===== src/rtl/sdram_arb_pkg.sv =====
// rtl/sdram_arb_pkg.sv - shared types and sizes for the SDRAM port arbiter
package sdram_arb_pkg;

   localparam int MAX_PORTS  = 8;
   localparam int PORT_IDX_W = $clog2(MAX_PORTS);

   typedef enum logic [1:0] {
      IDLE = 2'd0,
      BUSY = 2'd1,
      ACK  = 2'd2
   } arb_state_t;

endpackage


===== src/rtl/sdram_arb_rr_pick.sv =====
// rtl/sdram_arb_rr_pick.sv - round-robin pick over ports 1..NUM_PORTS-1
// Bit 0 (fixed-priority port) is never picked here.
module sdram_arb_rr_pick
   import sdram_arb_pkg::*;
#(
   parameter int NUM_PORTS = 3
) (
   input  logic [NUM_PORTS-1:0]  req,
   input  logic [PORT_IDX_W-1:0] last,
   output logic [NUM_PORTS-1:0]  grant,
   output logic                  valid
);

   logic unused_req0;
   assign unused_req0 = req[0];

   // Two passes: ports above the last grant first, then wrap to port 1.
   always_comb begin
      grant = '0;
      valid = 1'b0;
      for (int p = 1; p < NUM_PORTS; p++) begin
         if (!valid && req[p] && (p > int'(last))) begin
            grant[p] = 1'b1;
            valid    = 1'b1;
         end
      end
      for (int p = 1; p < NUM_PORTS; p++) begin
         if (!valid && req[p] && (p <= int'(last))) begin
            grant[p] = 1'b1;
            valid    = 1'b1;
         end
      end
   end

endmodule


===== src/rtl/sdram_arbiter.sv =====
// rtl/sdram_arbiter.sv - multi-port arbiter for the SDRAM controller request port
// SDRAM_ARB_STARVE_GUARD_EN enables the port-0 burst limit (MAX_BURST).
module sdram_arbiter
   import sdram_arb_pkg::*;
#(
   parameter int NUM_PORTS  = 3,
   parameter int ADDR_WIDTH = 24,
   parameter int DATA_WIDTH = 32,
   parameter int MAX_BURST  = 8
) (
   input  logic                              clk,
   input  logic                              reset_i,
   input  logic [NUM_PORTS-1:0]              req_i,
   input  logic [NUM_PORTS-1:0]              we_i,
   input  logic [NUM_PORTS*ADDR_WIDTH-1:0]   addr_i,
   input  logic [NUM_PORTS*DATA_WIDTH-1:0]   wdata_i,
   input  logic [NUM_PORTS*DATA_WIDTH/8-1:0] wmask_i,
   output logic [NUM_PORTS-1:0]              ack_o,
   output logic [DATA_WIDTH-1:0]             rdata_o,
   output logic                              ctrl_req_o,
   output logic                              ctrl_we_o,
   output logic [ADDR_WIDTH-1:0]             ctrl_addr_o,
   output logic [DATA_WIDTH-1:0]             ctrl_wdata_o,
   output logic [DATA_WIDTH/8-1:0]           ctrl_wmask_o,
   input  logic                              ctrl_ack_i,
   input  logic [DATA_WIDTH-1:0]             ctrl_rdata_i,
   output logic                              busy_o
);

   localparam int MW = DATA_WIDTH / 8;

   arb_state_t state, state_nxt;
   logic       load, done;

   logic [PORT_IDX_W-1:0] grant_idx, rr_last, win_idx;
   logic [NUM_PORTS-1:0]  rr_grant, win_oh;
   logic                  rr_valid, excl_p0, p0_win;

   logic                  sel_we;
   logic [ADDR_WIDTH-1:0] sel_addr;
   logic [DATA_WIDTH-1:0] sel_wdata;
   logic [MW-1:0]         sel_wmask;

   sdram_arb_rr_pick #(.NUM_PORTS(NUM_PORTS)) u_rr_pick (
      .req   (req_i),
      .last  (rr_last),
      .grant (rr_grant),
      .valid (rr_valid)
   );

`ifdef SDRAM_ARB_STARVE_GUARD_EN
   logic [3:0] starve_cnt;

   assign excl_p0 = (starve_cnt == 4'(MAX_BURST)) && rr_valid;

   always_ff @(posedge clk or posedge reset_i) begin
      if (reset_i) begin
         starve_cnt <= 4'd0;
      end else if (load) begin
         if (!p0_win || !rr_valid)
            starve_cnt <= 4'd0;
         else if (starve_cnt != 4'hF)
            starve_cnt <= starve_cnt + 4'd1;
      end
   end
`else
   logic unused_cfg;
   assign unused_cfg = (MAX_BURST != 0);
   assign excl_p0    = 1'b0;
`endif

   assign p0_win = req_i[0] && !excl_p0;
   assign win_oh = p0_win ? NUM_PORTS'(1) : rr_grant;
   assign busy_o = (state != IDLE);

   always_comb begin
      sel_we    = 1'b0;
      sel_addr  = '0;
      sel_wdata = '0;
      sel_wmask = '0;
      win_idx   = '0;
      for (int p = 0; p < NUM_PORTS; p++) begin
         if (win_oh[p]) begin
            sel_we    = we_i[p];
            sel_addr  = addr_i[p*ADDR_WIDTH +: ADDR_WIDTH];
            sel_wdata = wdata_i[p*DATA_WIDTH +: DATA_WIDTH];
            sel_wmask = wmask_i[p*MW +: MW];
            win_idx   = PORT_IDX_W'(p);
         end
      end
   end

   always_comb begin
      state_nxt = state;
      load      = 1'b0;
      done      = 1'b0;
      case (state)
         IDLE: if (|req_i) begin
            load      = 1'b1;
            state_nxt = BUSY;
         end
         BUSY: if (ctrl_ack_i) begin
            done      = 1'b1;
            state_nxt = ACK;
         end
         ACK:     state_nxt = IDLE;
         default: state_nxt = IDLE;
      endcase
   end

   always_ff @(posedge clk or posedge reset_i) begin
      if (reset_i) state <= IDLE;
      else         state <= state_nxt;
   end

   always_ff @(posedge clk or posedge reset_i) begin
      if (reset_i) begin
         ctrl_req_o   <= 1'b0;
         ctrl_we_o    <= 1'b0;
         ctrl_addr_o  <= '0;
         ctrl_wdata_o <= '0;
         ctrl_wmask_o <= '0;
         ack_o        <= '0;
         rdata_o      <= '0;
         grant_idx    <= '0;
         rr_last      <= PORT_IDX_W'(NUM_PORTS - 1);
      end else begin
         ack_o <= '0;
         if (load) begin
            ctrl_req_o   <= 1'b1;
            ctrl_we_o    <= sel_we;
            ctrl_addr_o  <= sel_addr;
            ctrl_wdata_o <= sel_wdata;
            ctrl_wmask_o <= sel_wmask;
            grant_idx    <= win_idx;
            // Only low-priority grants advance the round-robin pointer.
            if (win_idx != '0) rr_last <= win_idx;
         end
         if (done) begin
            ctrl_req_o <= 1'b0;
            rdata_o    <= ctrl_rdata_i;
            ack_o      <= NUM_PORTS'(1) << grant_idx;
         end
      end
   end

endmodule


===== config.mk =====
export PLATFORM = ihp-sg13g2
export DESIGN_NAME = sdram_arbiter
export DESIGN_NICKNAME = d
export VERILOG_FILES = /design/src/rtl/sdram_arb_pkg.sv /design/src/rtl/sdram_arb_rr_pick.sv /design/src/rtl/sdram_arbiter.sv
export SDC_FILE = /design/constraint.sdc
export NUM_CORES = 1
export LEC_CHECK = 0
export BUFFER_PORTS_ARGS = -buffer_cell sg13g2_buf_1
export CORE_MARGIN = 35
export CORE_UTILIZATION = 45
export DETAILED_ROUTE_END_ITERATION = 7
export PLACE_DENSITY_LB_ADDON = 0.08
export SLEW_MARGIN = 20
export SYNTH_ARGS = -nofsm -noshare
export SYNTH_HDL_FRONTEND = slang
export SYNTH_SLANG_ARGS = --single-unit

===== constraint.sdc =====
create_clock -name clk -period 4.9 [get_ports clk]
set_input_delay 0.98 -clock clk [delete_from_list [all_inputs] [get_ports clk]]
set_output_delay 0.98 -clock clk [all_outputs]
set_load 0.01 [all_outputs]

After elaboration in Yosys (flattened, before gate mapping)
Index checks and enable logic that the tools add are counted.
{ "word_totals": {"memories": 0, "output_inout_bits": 98, "in_bits": 221, "regBits": 105, "elab_cells": 66, "mem_bits_rw": 0, "rom_bits": 0, "latchBits": 0} }
{ "op_classes": {"n_reduce_logical": 17, "n_eq_ne": 3, "shift": 1, "div_mod_pow": 0, "magnitude_cmp": 4, "addsub": 0, "mux": 31, "mul": 0, "bitwise": 0} }
{ "op_table": {"columns": ["cell", "count"], "rows": [
  ["32-bit two-way mux", 3],
  ["24-bit two-way mux", 3],
  ["1-bit two-way mux", 16],
  ["4-bit two-way mux", 3],
  ["3-bit two-way mux", 3],
  ["1-bit logical AND", 7],
  ["2-bit two-way mux", 2],
  ["2-bit inequality test, second input constant", 2],
  ["2-bit case mux with 2 select lines", 1],
  ["2-bit AND reduction", 2],
  ["2-bit nonzero test", 2],
  ["1-bit by 3-bit greater-than comparator with 1-bit output, first input constant", 1],
  ["2-bit by 3-bit greater-than comparator with 1-bit output, first input constant", 1],
  ["1-bit by 3-bit <= comparator with 1-bit output, first input constant", 1],
  ["2-bit by 3-bit <= comparator with 1-bit output, first input constant", 1],
  ["1-bit zero test", 3],
  ["3-bit nonzero test", 1],
  ["3-bit OR reduction", 1],
  ["1-bit by 3-bit left shift with 3-bit output, first input constant", 1],
  ["2-bit by 1-bit == test with 1-bit output, second input constant", 1],
  ["2-bit zero test", 1]
]} }

Logic depth before layout (Yosys ltp)
Gate-level depths: netlist (run 1).
{ "logic_depth": {"ltp_word": 20, "mapped_depth": 7, "ltp_nobuf": 5} }

Cells and area by module
Synthesis (run 1) repeated with hierarchy kept, for this count alone.
{ "hier_totals": {"hier_cells": 530, "hier_area_um2": 9604.9} }
{ "by_module_without_submodules": {"columns": ["module", "area_each_um2", "cells_per_inst", "seq_area_each_um2", "n_inst"], "rows": [
  ["sdram_arbiter", 9526.9, 521, 5045.8, 1],
  ["sdram_arb_rr_pick", 78.0, 9, 0.0, 1]
]} }

Least setup slack after synthesis (run 1)
Ideal clock, no wire load.
{ "synth_path": {"kind": "input -> register", "start": "in req_i[0]", "end": "reg ctrl_addr_o[0]", "setup_time_ps": 122, "t_arrival_ps": 1509, "path_stages": 7, "required_ps": 4778, "path_buffers": 3, "slack_ps": 3269, "cell_sequence": "buf_8 -> nand2b_2 -> nor3_2 -> buf_8 -> buf_16 -> nand2_2 -> nand4_1"} }
{ "synth_via": {"elab_chain_len": 4, "word_cells_on_any_way": 7, "cone_classes": "mux: 6; reduce/logical: 1"} }
{ "synth_rtl": {"columns": ["element", "line_no", "source"], "rows": [
  ["from (decl)", "sdram_arbiter.sv:13", "input logic [NUM_PORTS-1:0] req_i,"],
  ["3-bit two-way mux", "sdram_arbiter.sv:73", "assign win_oh = p0_win ? NUM_PORTS'(1) : rr_grant;"],
  ["24-bit two-way mux (3 in series)", "sdram_arbiter.sv:83", "if (win_oh[p]) begin"],
  ["to (signal assigned)", "sdram_arbiter.sv:132", "ctrl_addr_o <= sel_addr;"],
  ["to (decl)", "sdram_arbiter.sv:22", "output logic [ADDR_WIDTH-1:0] ctrl_addr_o,"]
]} }
Parallel ways exist; a longest one is shown, timed or not.
A chain may end at the register's enable or synchronous reset.

Worst setup path after layout (run 1)
{ "layout_path": {"start": "in req_i[0]", "end": "reg ctrl_addr_o[20]"} }
Same word-level chain as after synthesis.

==> results of run 1 <==
[logic make-up after synthesis]
kind of cell,count (synthesis)
flops,103
simple gates,188
compound gates,76
mux,32
buf+inv,83
[layout make-up]
cell class	instances	area (um^2)	area share
clock buffers	17	749	0.0618
repair buffers	389	2820	0.233
multi-input cells	296	3230	0.266
clock inverters	9	49.0	0.00404
flip-flops and latches	103	5050	0.416
inverters	41	229	0.0189
[worst max-delay path: stages]
cell	delay, ns
sg13g2_buf_1	0.10
sg13g2_nand2b_2	0.14
sg13g2_nor3_2	0.17
sg13g2_buf_1	0.27
sg13g2_buf_1	0.24
sg13g2_buf_1	0.22
sg13g2_nand2_1	0.09
sg13g2_nand4_1	0.05
[synth_stat cells, types with 2 or more instances]
cell	number
sg13g2_mux2_1	32
sg13g2_dfrbpq_1	103
sg13g2_nand2_1	72
sg13g2_nor2_2	2
sg13g2_nor3_1	4
sg13g2_nand3_1	54
sg13g2_buf_16	2
sg13g2_a22oi_1	35
sg13g2_o21ai_1	5
sg13g2_buf_8	18
sg13g2_nand2_2	19
sg13g2_buf_4	7
sg13g2_inv_1	40
sg13g2_nand2b_2	3
sg13g2_a221oi_1	34
sg13g2_nand4_1	28
sg13g2_buf_1	7
sg13g2_buf_2	8
[routing by layer]
layer | vias to the layer above | GRT usage | part of all wire
Metal2 | 2331 | 0.208 | 0.51
Metal4 | 0 | 0.000957 | 0.011
Metal5 | - | 0 | 0
Metal3 | 69 | 0.153 | 0.48
Metal1 | 2551 | - | -
[state kept, by name, summed over array words and instances (netlist names)]
name and flops:
ctrl_req_o 1, ctrl_addr_o 24, ctrl_wmask_o 4, rdata_o 32, ctrl_we_o 1, ack_o 3, grant_idx 2, rr_last 2
state 2, ctrl_wdata_o 32
[per-stage QoR]
step	total power, mW	cell area (um^2)	setup slack [ns]	std cells	hold WS, ns
after floorplan	2.48	9240	1.94	482	0.249
after global placement	2.83	11300	2.56	829	0.270
after detailed placement	2.85	11300	2.50	829	0.271
after CTS	3.61	12100	2.80	855	0.272
after global routing	3.77	12100	2.71	855	0.295
final	3.58	12100	2.80	855	0.273
[power breakdown]
group / internal [mW] / total [mW] / switching [mW]
sequential: 1.70 / 1.82 / 0.122
combinational: 0.410 / 1.01 / 0.601
clock: 0.494 / 0.746 / 0.252
total: 2.60 / 3.58 / 0.975
[path summary, 6_finish.rpt]
| check | depth (start not counted) | end | start |
|---|---|---|---|
| setup / recovery | 8 | ctrl_addr_o[20]$_DFFE_PP0P_ | req_i[0] |
| hold / removal | 1 | ack_o[0]$_DFF_PP0_ | grant_idx[0]$_DFFE_PP0P_ |
| setup reg to reg | 8 | ctrl_addr_o[20]$_DFFE_PP0P_ | state[0]$_DFFE_PP0P_ |
| hold reg to reg | 1 | ack_o[0]$_DFF_PP0_ | grant_idx[0]$_DFFE_PP0P_ |
| max in group asynchronous | 5 | ctrl_wdata_o[16]$_DFFE_PP0P_ | reset_i |
| min in group asynchronous | 2 | rdata_o[9]$_DFFE_PP0P_ | reset_i |
==> metrics.log, run 1 <==
[metrics] proportion of synthesized area in mux cells: 0.0628
[metrics] horizontal die dimension: 213 um
[metrics] FF+latch count, synth: just over 100
[metrics] RD Place Congestion: 0.635
[metrics] main combinational cell family by area after synthesis: simple AND/OR/NAND/NOR gates
[metrics] count of mapped cells out of synthesis: 482
[metrics] global-route usage over all layers: 0.0890
[metrics] number of nets in the synthesized netlist: 703
[metrics] critical path arrival: 2.27 ns
[metrics] total clock buffers created by CTS: 17
[metrics] remaining max-slew budget at the tightest pin: 0.901
[metrics] critical-path maximum fanout: 8
[metrics] via count of the first global-routing pass: 5,438
[metrics] first-pass GRT wire length: 43,600 um
[metrics] startpoint kind of the worst setup timing path: input port
[metrics] setup-violating endpoint count in the final report: 0
[metrics] pins over their slew limit: 0
[metrics] maximum number of pins on one net before global-route repair: 17
[metrics] cell types occupying the most area after synthesis: sg13g2_dfrbpq_1 (55%), sg13g2_mux2_1 (6.3%), sg13g2_nand2_1 (5.7%)
[metrics] clock slew at reported path FFs: 0.03 ns
[metrics] ant diodes: 0
[metrics] worst setup skew after layout: 0.00528 ns
[metrics] PortBufs: 318
[metrics] DRC violation count after routing: 0
[metrics] Rows: 37
[metrics] antenna violations before repair: 0
[metrics] fraction of layout instances using a drive strength above 1: 0.0526
[metrics] r2r setup slk: 3.26 ns
[metrics] Synth top area share: 0.546
[metrics] routed wire length: 31,100 um
[metrics] DRC marker count from the first detailed-route iteration: 345
[metrics] area growth from synthesis to layout: 31.2%
[metrics] top-level I/O count: 319
[metrics] Final Hold Violating Endpoints: 0
[metrics] part of the cycle the worst path needs: 0.429
[metrics] later-pin clock latency in the skew report: a little under 0.3 ns
[metrics] router iterations before antenna repair: 4
[metrics] cell area after synthesis: 9240 um^2
[metrics] largest area contributor in the netlist: sg13g2_dfrbpq_1
[metrics] Longest Clk Path Bufs: 2
[metrics] fraction of the mapped netlist area in compound gates: 0.102
[metrics] leading cell type in the layout, fill and taps excluded: sg13g2_buf_1
[metrics] synth warn: 1
[metrics] most instantiated flip-flop cell in the synthesis netlist: sg13g2_dfrbpq_1
[metrics] status: complete, but fails checks
[metrics] post-route antenna net violation count: 0
[metrics] Chip Height: between 200 and 250 um
[metrics] number of max-fanout violations in the final report: 1
[metrics] count of cell types in the netlist: 27
[metrics] core area: about 20,000 um^2
[metrics] Metal4 wire length: approximately 350 um
[metrics] violations in the final reports: fanout limit
[metrics] most frequent cells in the layout: sg13g2_buf_1 (389), sg13g2_dfrbpq_1 (103), sg13g2_nand2_1 (72)
[metrics] Remaining Overflow, GRT: 0
[metrics] slew at the pin closest to its max-slew limit: approximately 0.25 ns
[metrics] worst supply voltage drop on vdd: 2.87 mV
[metrics] DR WL Metal3: 15,000 um
[metrics] total negative slack for setup checks: 0 ns
[metrics] n_taps: 0
[metrics] HPWL after detailed placement: roughly 27,000 um
[metrics] static leakage: around 560 nW
[metrics] quantity of hold-fixing buffers added after cts: 0
[metrics] number of setup buffers added after CTS: 0
[metrics] area share of and/or/nand/nor cells after synthesis: 0.184
[metrics] Wirelength per Cell: approximately 36 um
[metrics] post-synthesis area per instance: 19.2 um^2
[metrics] maximum achievable frequency: 476 MHz
[metrics] Metal2 Wirelength: 15,700 um
[metrics] die area: 45,500 um^2
[metrics] total number of clock tree sinks: 103
[metrics] final net count: 1,069
[metrics] post-route core utilization: 0.606
[metrics] required time at the worst-slack endpoint: 5.07 ns
[metrics] # H-tree levels: 4
[metrics] CTS tree: built
[metrics] maxcap violations: 0
[metrics] DR vias/cell: between 5 and 6
[metrics] buffer type at the clock tree root: sg13g2_buf_8
[metrics] start-to-end type of the worst setup path: in2reg
[metrics] number of inserted filler cells in the final layout: 1,079
[metrics] power density over cell area: 295 nW/um^2
[metrics] final critical delay including setup and external delays: roughly 2.1 ns
[metrics] setup repair after global routing missed its margin: no
[metrics] proportion of synthesized chip area in sequential cells: 0.546
[metrics] share of the synthesized netlist area taken by xor and xnor gates: 0
[metrics] Starting Density: 0.462
[metrics] crit path capture type: register
[metrics] total via count after detailed routing: 4,951
[metrics] number of resized instances in the post-cts repair step: 0
[metrics] worst min-delay path category: reg2reg
Power figures use the tool's default switching activity.
==> inputs of run 2 (changes only) <==
==> constraint.sdc (replaced) <==
create_clock -name clk -period 2.2 [get_ports clk]
set_input_delay 0.44 -clock clk [delete_from_list [all_inputs] [get_ports clk]]
set_output_delay 0.44 -clock clk [all_outputs]
set_load 0.01 [all_outputs]
==> run 2 against run 1 <==
  * The run still ends with fanout limit unresolved
  * Total power rose by 120%
  * Wire length is 0.12% lower
  * Register-to-register slack got worse by 2.5 ns
  * Core utilization increased by 0.54 points
  * Combinational power up 120%
  * Flip-flop and latch count unchanged
  * Final cell count rose by 1.6%
  * Critical path depth is 1 lower
  * Sequential power increased by 120%
  * Non-clock buffer count up 14
  * Largest cell class unchanged
  * Die area unchanged
==> metrics.log, run 2 (synthesized netlist as in run 1, its figures left out) <==
[metrics] r2r setup slk: 0.78 ns (-2.48 ns)
[metrics] Chip Height: 213 um (unchanged)
[metrics] required time at the worst-slack endpoint: 2.37 ns (-2.70 ns)
[metrics] global-route usage over all layers: 0.0877 (-0.00131)
[metrics] top-level I/O count: 319 (unchanged)
[metrics] power spent charging and discharging nets: 2.14 mW (+120%)
[metrics] # H-tree levels: 4 (unchanged)
[metrics] area growth from synthesis to layout: 32.3%
[metrics] total clock buffers created by CTS: 17 (unchanged)
[metrics] CTS tree: built
[metrics] die area: 45,500 um^2 (unchanged)
[metrics] worst supply voltage drop on vdd: 5.44 mV (+89%)
[metrics] Starting Density: 0.462 (unchanged)
[metrics] library cell appearing most often on the critical path: sg13g2_buf_1
[metrics] Remaining Overflow, GRT: 0 (unchanged)
[metrics] slew at the pin closest to its max-slew limit: 0.271 ns (+0.0221 ns)
[metrics] via count of the first global-routing pass: 5,348 (-1.7%)
[metrics] violations in the final reports: fanout limit
[metrics] horizontal die dimension: 213 um (unchanged)
[metrics] cells traversed along the worst timing path: nor2_2 -> buf_1 -> buf_1 -> buf_1 -> buf_1 -> nand3_1 -> nand4_1
[metrics] post-route cell area: 12,200 um^2 (+0.88%)
[metrics] post-route antenna net violation count: 0 (unchanged)
[metrics] maximum achievable frequency: 706 MHz
[metrics] critical path arrival: 1.59 ns (-0.68 ns)
[metrics] later-pin clock latency in the skew report: 0.29 ns (about the same)
[metrics] maximum number of pins on one net before global-route repair: 17 (unchanged)
[metrics] startpoint of the worst-slack reg-to-reg timing path: state[0]$_DFFE_PP0P_
[metrics] Critical-path top delay cell: sg13g2_nor2_2
[metrics] leading cell type in the layout, fill and taps excluded: sg13g2_buf_1
[metrics] number of resized instances in the post-cts repair step: 0 (unchanged)
[metrics] clock slew at reported path FFs: 0.03 ns (about the same)
[metrics] total negative slack for setup checks: 0 ns (unchanged)
[metrics] setup repair after global routing missed its margin: no
[metrics] Switching Fraction: 0.269 (-0.00339)
[metrics] routed wire length: 31,000 um (-0.12%)
[metrics] DR vias/cell: 5.74 (-0.94%)
[metrics] pins over their slew limit: 0 (unchanged)
[metrics] share of total power in sequential cells: 0.510 (about the same)
[metrics] worst hold path stage count: 1 (unchanged)
[metrics] beginning of the critical path: state[0]$_DFFE_PP0P_
[metrics] first-pass GRT wire length: 42,800 um (-1.6%)
[metrics] most frequent cells in the layout: sg13g2_buf_1 (401), sg13g2_dfrbpq_1 (103), sg13g2_nand2_1 (72)
[metrics] setup-violating endpoint count in the final report: 0 (unchanged)
[metrics] HPWL after detailed placement: 27,100 um (-0.43%)
[metrics] end point of the worst hold path: ack_o[0]$_DFF_PP0_
[metrics] core area: 20,000 um^2 (unchanged)
[metrics] final critical delay including setup and external delays: 1.42 ns
[metrics] Clk network pwr share: 0.208 (about the same)
[metrics] status: complete, but fails checks
[metrics] critical-path maximum fanout: 8 (unchanged)
[metrics] PortBufs: 318 (unchanged)
[metrics] Hold Crit Start: grant_idx[0]$_DFFE_PP0P_
[metrics] worst min-delay path category: reg2reg
[metrics] DRC marker count from the first detailed-route iteration: 379 (+9.9%)
[metrics] Cell Count, Final, Fillers Out: 869 (+1.6%)
[metrics] DRC violation count after routing: 0 (unchanged)
[metrics] crit path capture type: register
[metrics] remaining max-slew budget at the tightest pin: 0.892 (-0.00883)
[metrics] number of max-fanout violations in the final report: 1 (unchanged)
[metrics] reg2reg end: ctrl_wmask_o[2]$_DFFE_PP0P_
[metrics] part of the cycle the worst path needs: 0.643
[metrics] ant diodes: 0 (unchanged)
[metrics] final hold slack: 0.284 ns (+0.0111 ns)
[metrics] Final Hold Violating Endpoints: 0 (unchanged)
[metrics] total number of clock tree sinks: 103 (unchanged)
[metrics] number of setup buffers added after CTS: 0 (unchanged)
[metrics] FF-to-FF path depth: 7 (-1)
[metrics] Longest Clk Path Bufs: 2 (unchanged)
[metrics] antenna violations before repair: 0 (unchanged)
[metrics] total via count after detailed routing: 4,985 (+0.69%)
[metrics] fraction of layout instances using a drive strength above 1: 0.0552 (+0.00260)
[metrics] start-to-end type of the worst setup path: reg2reg
[metrics] Max stage delay on crit path: 0.22 ns (-0.05 ns)
[metrics] n_taps: 0 (unchanged)
[metrics] dpl cells: 843 (+1.7%)
[metrics] worst setup skew after layout: 0.00473 ns (-0.000555 ns)
[metrics] maxcap violations: 0 (unchanged)
[metrics] power density over cell area: 650 nW/um^2 (+120%)
[metrics] part of the total power dissipated in combinational logic: 0.282 (about the same)
[metrics] Rows: 37 (unchanged)
[metrics] Wirelength per Cell: 35.7 um (-1.7%)
[metrics] router iterations before antenna repair: 6 (+2)
[metrics] final net count: 1,083 (+1.3%)
[metrics] RD Place Congestion: 0.627 (-1.3%)
[metrics] startpoint kind of the worst setup timing path: register
[metrics] static leakage: 556 nW (-0.95%)
[metrics] Cell Int Power: 5.81 mW (+120%)
[metrics] quantity of hold-fixing buffers added after cts: 0 (unchanged)
[metrics] largest registers in the final layout: ctrl_wdata_o (32), rdata_o (32), ctrl_addr_o (24)
[metrics] buffer type at the clock tree root: sg13g2_buf_8
[metrics] placed standard-cell area: 11,400 um^2 (+0.94%)
## run 2: metal layers
layer,global-route usage,wire (um),vias up
Metal1,-,-,2583
Metal3,0.150,14900,95
Metal4,0,396,2
Metal5,0,6,-
Metal2,0.206,15800,2305
## run 2: worst max-delay path by stage
stage                                        to  slack [ns]  cells after the start
global placement    ctrl_wdata_o[5]$_DFFE_PP0P_        0.63                      7
CTS                 ctrl_wdata_o[2]$_DFFE_PP0P_        0.79                      7
global route        ctrl_wdata_o[2]$_DFFE_PP0P_        0.67                      7
finish              ctrl_wmask_o[2]$_DFFE_PP0P_        0.78                      7
floorplan                    ack_o[0]$_DFF_PP0_        0.65                      1
detailed placement  ctrl_wdata_o[9]$_DFFE_PP0P_        0.56                      7
## run 2: through the flow
step | util | worst slack (ns) | power (mW)
after CTS | 0.611 | 0.786 | 8.03
after global placement | 0.571 | 0.628 | 6.30
after floorplan | - | 0.651 | 5.52
after detailed placement | 0.571 | 0.562 | 6.35
after global routing | 0.611 | 0.670 | 8.37
final | 0.611 | 0.785 | 7.95
## run 2: final cells by class
class,instances,area (um^2)
flip-flops and latches,103,5050
inverters,41,230
clock buffers,17,749
fillers,1070,7780
multi-input cells,296,3230
clock inverters,9,49.0
repair buffers,403,2930
## run 2: critical path, delay by kind of cell, from the launching register on
kind                   cells  cell delay [ns]
buffers and inverters      4             0.69
and+or+nand+nor            3             0.39
DFF                        1             0.20
## run 2: power by group through the flow
stage / combinational, mW / sequential (mW) / clock (mW)
2_1_floorplan: 1.29 / 4.22 / 0
4_1_cts: 2.29 / 4.06 / 1.68
3_5_place_dp: 2.28 / 4.08 / 0
6_report: 2.24 / 4.05 / 1.65
3_3_place_gp: 2.25 / 4.05 / 0
5_1_grt: 2.50 / 4.12 / 1.75
==> inputs of run 3 (changes only) <==
--- a/config.mk
+++ b/config.mk
@@ -7,7 +7,7 @@
 export LEC_CHECK = 0
 export BUFFER_PORTS_ARGS = -buffer_cell sg13g2_buf_1
 export CORE_MARGIN = 35
-export CORE_UTILIZATION = 45
+export CORE_UTILIZATION = 42
 export DETAILED_ROUTE_END_ITERATION = 7
 export PLACE_DENSITY_LB_ADDON = 0.08
 export SLEW_MARGIN = 20
==> constraint.sdc (replaced) <==
create_clock -name clk -period 1.3 [get_ports clk]
set_input_delay 0.26 -clock clk [delete_from_list [all_inputs] [get_ports clk]]
set_output_delay 0.26 -clock clk [all_outputs]
set_load 0.01 [all_outputs]
==> run 3 against run 2 <==
  * Critical path depth decreased by 1
  * The run still ends with fanout limit unresolved
  * Via count increased by 0.90%
  * Final cell count increased by 0.58%
  * Combinational power increased by 84%
  * Largest power group unchanged
  * Cell area increased by 3.0%
  * Highest routed layer unchanged
  * Wire length increased by 2.9%
  * Non-clock buffer count increased by 5
==> metrics.log, run 3 (synthesized netlist as in run 1, its figures left out) <==
[metrics] n_taps: 0 (unchanged)
[metrics] Rows: 38 (+2.7%)
[metrics] power density over cell area: 1100 nW/um^2 (+69%)
[metrics] core area: 21,200 um^2 (+6.1%)
[metrics] total via count after detailed routing: 5,030 (+0.90%)
[metrics] setup-violating endpoint count in the final report: 0 (unchanged)
[metrics] beginning of the critical path: state[0]$_DFFE_PP0P_
[metrics] total number of clock tree sinks: 103 (unchanged)
[metrics] critical path arrival: 1.33 ns (-0.26 ns)
[metrics] static leakage: 624 nW (+12%)
[metrics] buffer type at the clock tree root: sg13g2_buf_8
[metrics] number of setup buffers added after CTS: 0 (unchanged)
[metrics] Cell Count, Final, Fillers Out: 874 (+0.58%)
[metrics] Remaining Overflow, GRT: 0 (unchanged)
[metrics] number of max-fanout violations in the final report: 1 (unchanged)
[metrics] critical-path maximum fanout: 8 (unchanged)
[metrics] slew at the pin closest to its max-slew limit: 0.258 ns (-0.0130 ns)
[metrics] violations in the final reports: fanout limit
[metrics] quantity of hold-fixing buffers added after cts: 0 (unchanged)
[metrics] router iterations before antenna repair: 4 (-2)
[metrics] dpl ws: 0.0556 ns (-0.507 ns)
[metrics] FF-to-FF path depth: 6 (-1)
[metrics] clock slew at reported path FFs: 0.03 ns (about the same)
[metrics] first-pass GRT wire length: 44,700 um (+4.3%)
[metrics] fraction of layout instances using a drive strength above 1: 0.101 (+0.0455)
[metrics] Final WS setup: 0.144 ns (-0.641 ns)
[metrics] global-route usage over all layers: 0.0870 (-0.000711)
[metrics] leading cell type in the layout, fill and taps excluded: sg13g2_buf_1
[metrics] DR vias/cell: 5.76 (+0.33%)
[metrics] startpoint kind of the worst setup timing path: register
[metrics] setup repair after global routing missed its margin: no
[metrics] status: complete, but fails checks
[metrics] horizontal die dimension: 218 um (+2.4%)
[metrics] post-route cell area: 12,600 um^2 (+3.0%)
[metrics] via count of the first global-routing pass: 5,446 (+1.8%)
[metrics] number of resized instances in the post-cts repair step: 0 (unchanged)
[metrics] maximum number of pins on one net before global-route repair: 17 (unchanged)
[metrics] post-layout power: 13.8 mW (+74%)
[metrics] end point of the critical path: ctrl_wdata_o[16]$_DFFE_PP0P_
[metrics] antenna violations before repair: 0 (unchanged)
[metrics] total negative slack for setup checks: 0 ns (unchanged)
[metrics] post-route antenna net violation count: 0 (unchanged)
[metrics] area growth from synthesis to layout: 36.2%
[metrics] later-pin clock latency in the skew report: 0.30 ns (about the same)
[metrics] dpl cells: 848 (+0.59%)
[metrics] Starting Density: 0.435 (-0.0268)
[metrics] maxcap violations: 0 (unchanged)
[metrics] Final Hold Violating Endpoints: 0 (unchanged)
[metrics] most frequent cells in the layout: sg13g2_buf_1 (366), sg13g2_dfrbpq_1 (103), sg13g2_nand2_1 (72)
[metrics] # H-tree levels: 4 (unchanged)
[metrics] start-to-end type of the worst setup path: reg2reg
[metrics] total clock buffers created by CTS: 17 (unchanged)
[metrics] top-level I/O count: 319 (unchanged)
[metrics] final net count: 1,088 (+0.46%)
[metrics] HPWL after detailed placement: 27,900 um (+2.8%)
[metrics] PortBufs: 318 (unchanged)
[metrics] final hold slack: 0.129 ns (-0.156 ns)
[metrics] placed standard-cell area: 11,800 um^2 (+3.2%)
[metrics] DRC marker count from the first detailed-route iteration: 354 (-6.6%)
[metrics] required time at the worst-slack endpoint: 1.47 ns (-0.90 ns)
[metrics] r2r setup slk: 0.14 ns (-0.64 ns)
[metrics] die area: 47,700 um^2 (+4.8%)
[metrics] worst supply voltage drop on vdd: 16.4 mV (+200%)
[metrics] DRC violation count after routing: 0 (unchanged)
[metrics] worst min-delay path category: in2reg
[metrics] remaining max-slew budget at the tightest pin: 0.897 (+0.00519)
[metrics] part of the cycle the worst path needs: 0.890 (+0.246)
[metrics] largest registers in the final layout: ctrl_wdata_o (32), rdata_o (32), ctrl_addr_o (24)
[metrics] startpoint of the worst-slack reg-to-reg timing path: state[0]$_DFFE_PP0P_
[metrics] Longest Clk Path Bufs: 2 (unchanged)
[metrics] crit path capture type: register
[metrics] ant diodes: 0 (unchanged)
[metrics] pins over their slew limit: 0 (unchanged)
[metrics] maximum achievable frequency: 865 MHz (+22%)
[metrics] post-route core utilization: 0.593 (-0.0184)
[metrics] Wirelength per Cell: 36.5 um (+2.3%)
[metrics] routed wire length: 31,900 um (+2.9%)
[metrics] RD Place Congestion: 0.611 (-2.5%)
[metrics] reg2reg end: ctrl_wdata_o[16]$_DFFE_PP0P_
[metrics] worst setup skew after layout: 0.00337 ns (-0.00135 ns)
[metrics] Chip Height: 218 um (+2.4%)
[metrics] CTS tree: built
[metrics] final critical delay including setup and external delays: 1.16 ns (-0.259 ns)
[run 3: power by group]
group	switching [mW]	internal, mW
clock network	0.951	1.86
registers	0.466	6.40
logic	2.26	1.86
total	3.68	10.1
[run 3: final cells by class]
cell class	count	area (um^2)
fill	1142	8650
clock buffer	17	749
multi-input combinational	296	3230
sequential	103	5050
clock inverter	9	49.0
timing repair buffer	408	3290
inverter	41	234
[run 3: worst min-delay path by stage]
| stage | start | to | depth (start not counted) |
|---|---|---|---|
| detailed placement | grant_idx[0]$_DFFE_PP0P_ | ack_o[0]$_DFF_PP0_ | 1 |
| global placement | grant_idx[0]$_DFFE_PP0P_ | ack_o[0]$_DFF_PP0_ | 1 |
| finish | wdata_i[50] | ctrl_wdata_o[18]$_DFFE_PP0P_ | 3 |
| global route | wmask_i[7] | ctrl_wmask_o[3]$_DFFE_PP0P_ | 3 |
| floorplan | grant_idx[0]$_DFFE_PP0P_ | ack_o[0]$_DFF_PP0_ | 1 |
| CTS | wdata_i[44] | ctrl_wdata_o[12]$_DFFE_PP0P_ | 3 |
[run 3: layer usage]
layer | vias up | wire length (um) | GRT usage
Metal2 | 2334 | 16400 | 0.212
Metal1 | 2586 | - | -
Metal3 | 108 | 14700 | 0.142
Metal4 | 2 | 820 | 0.000896
Metal5 | - | 5 | 0
[run 3: worst max-delay path, cell delays in order, from the launching register on]
cell,delay (ns)
sg13g2_dfrbpq_1,0.19
sg13g2_nor2_2,0.19
sg13g2_nand2b_2,0.21
sg13g2_buf_8,0.14
sg13g2_buf_1,0.12
sg13g2_a221oi_1,0.11
sg13g2_a22oi_1,0.07
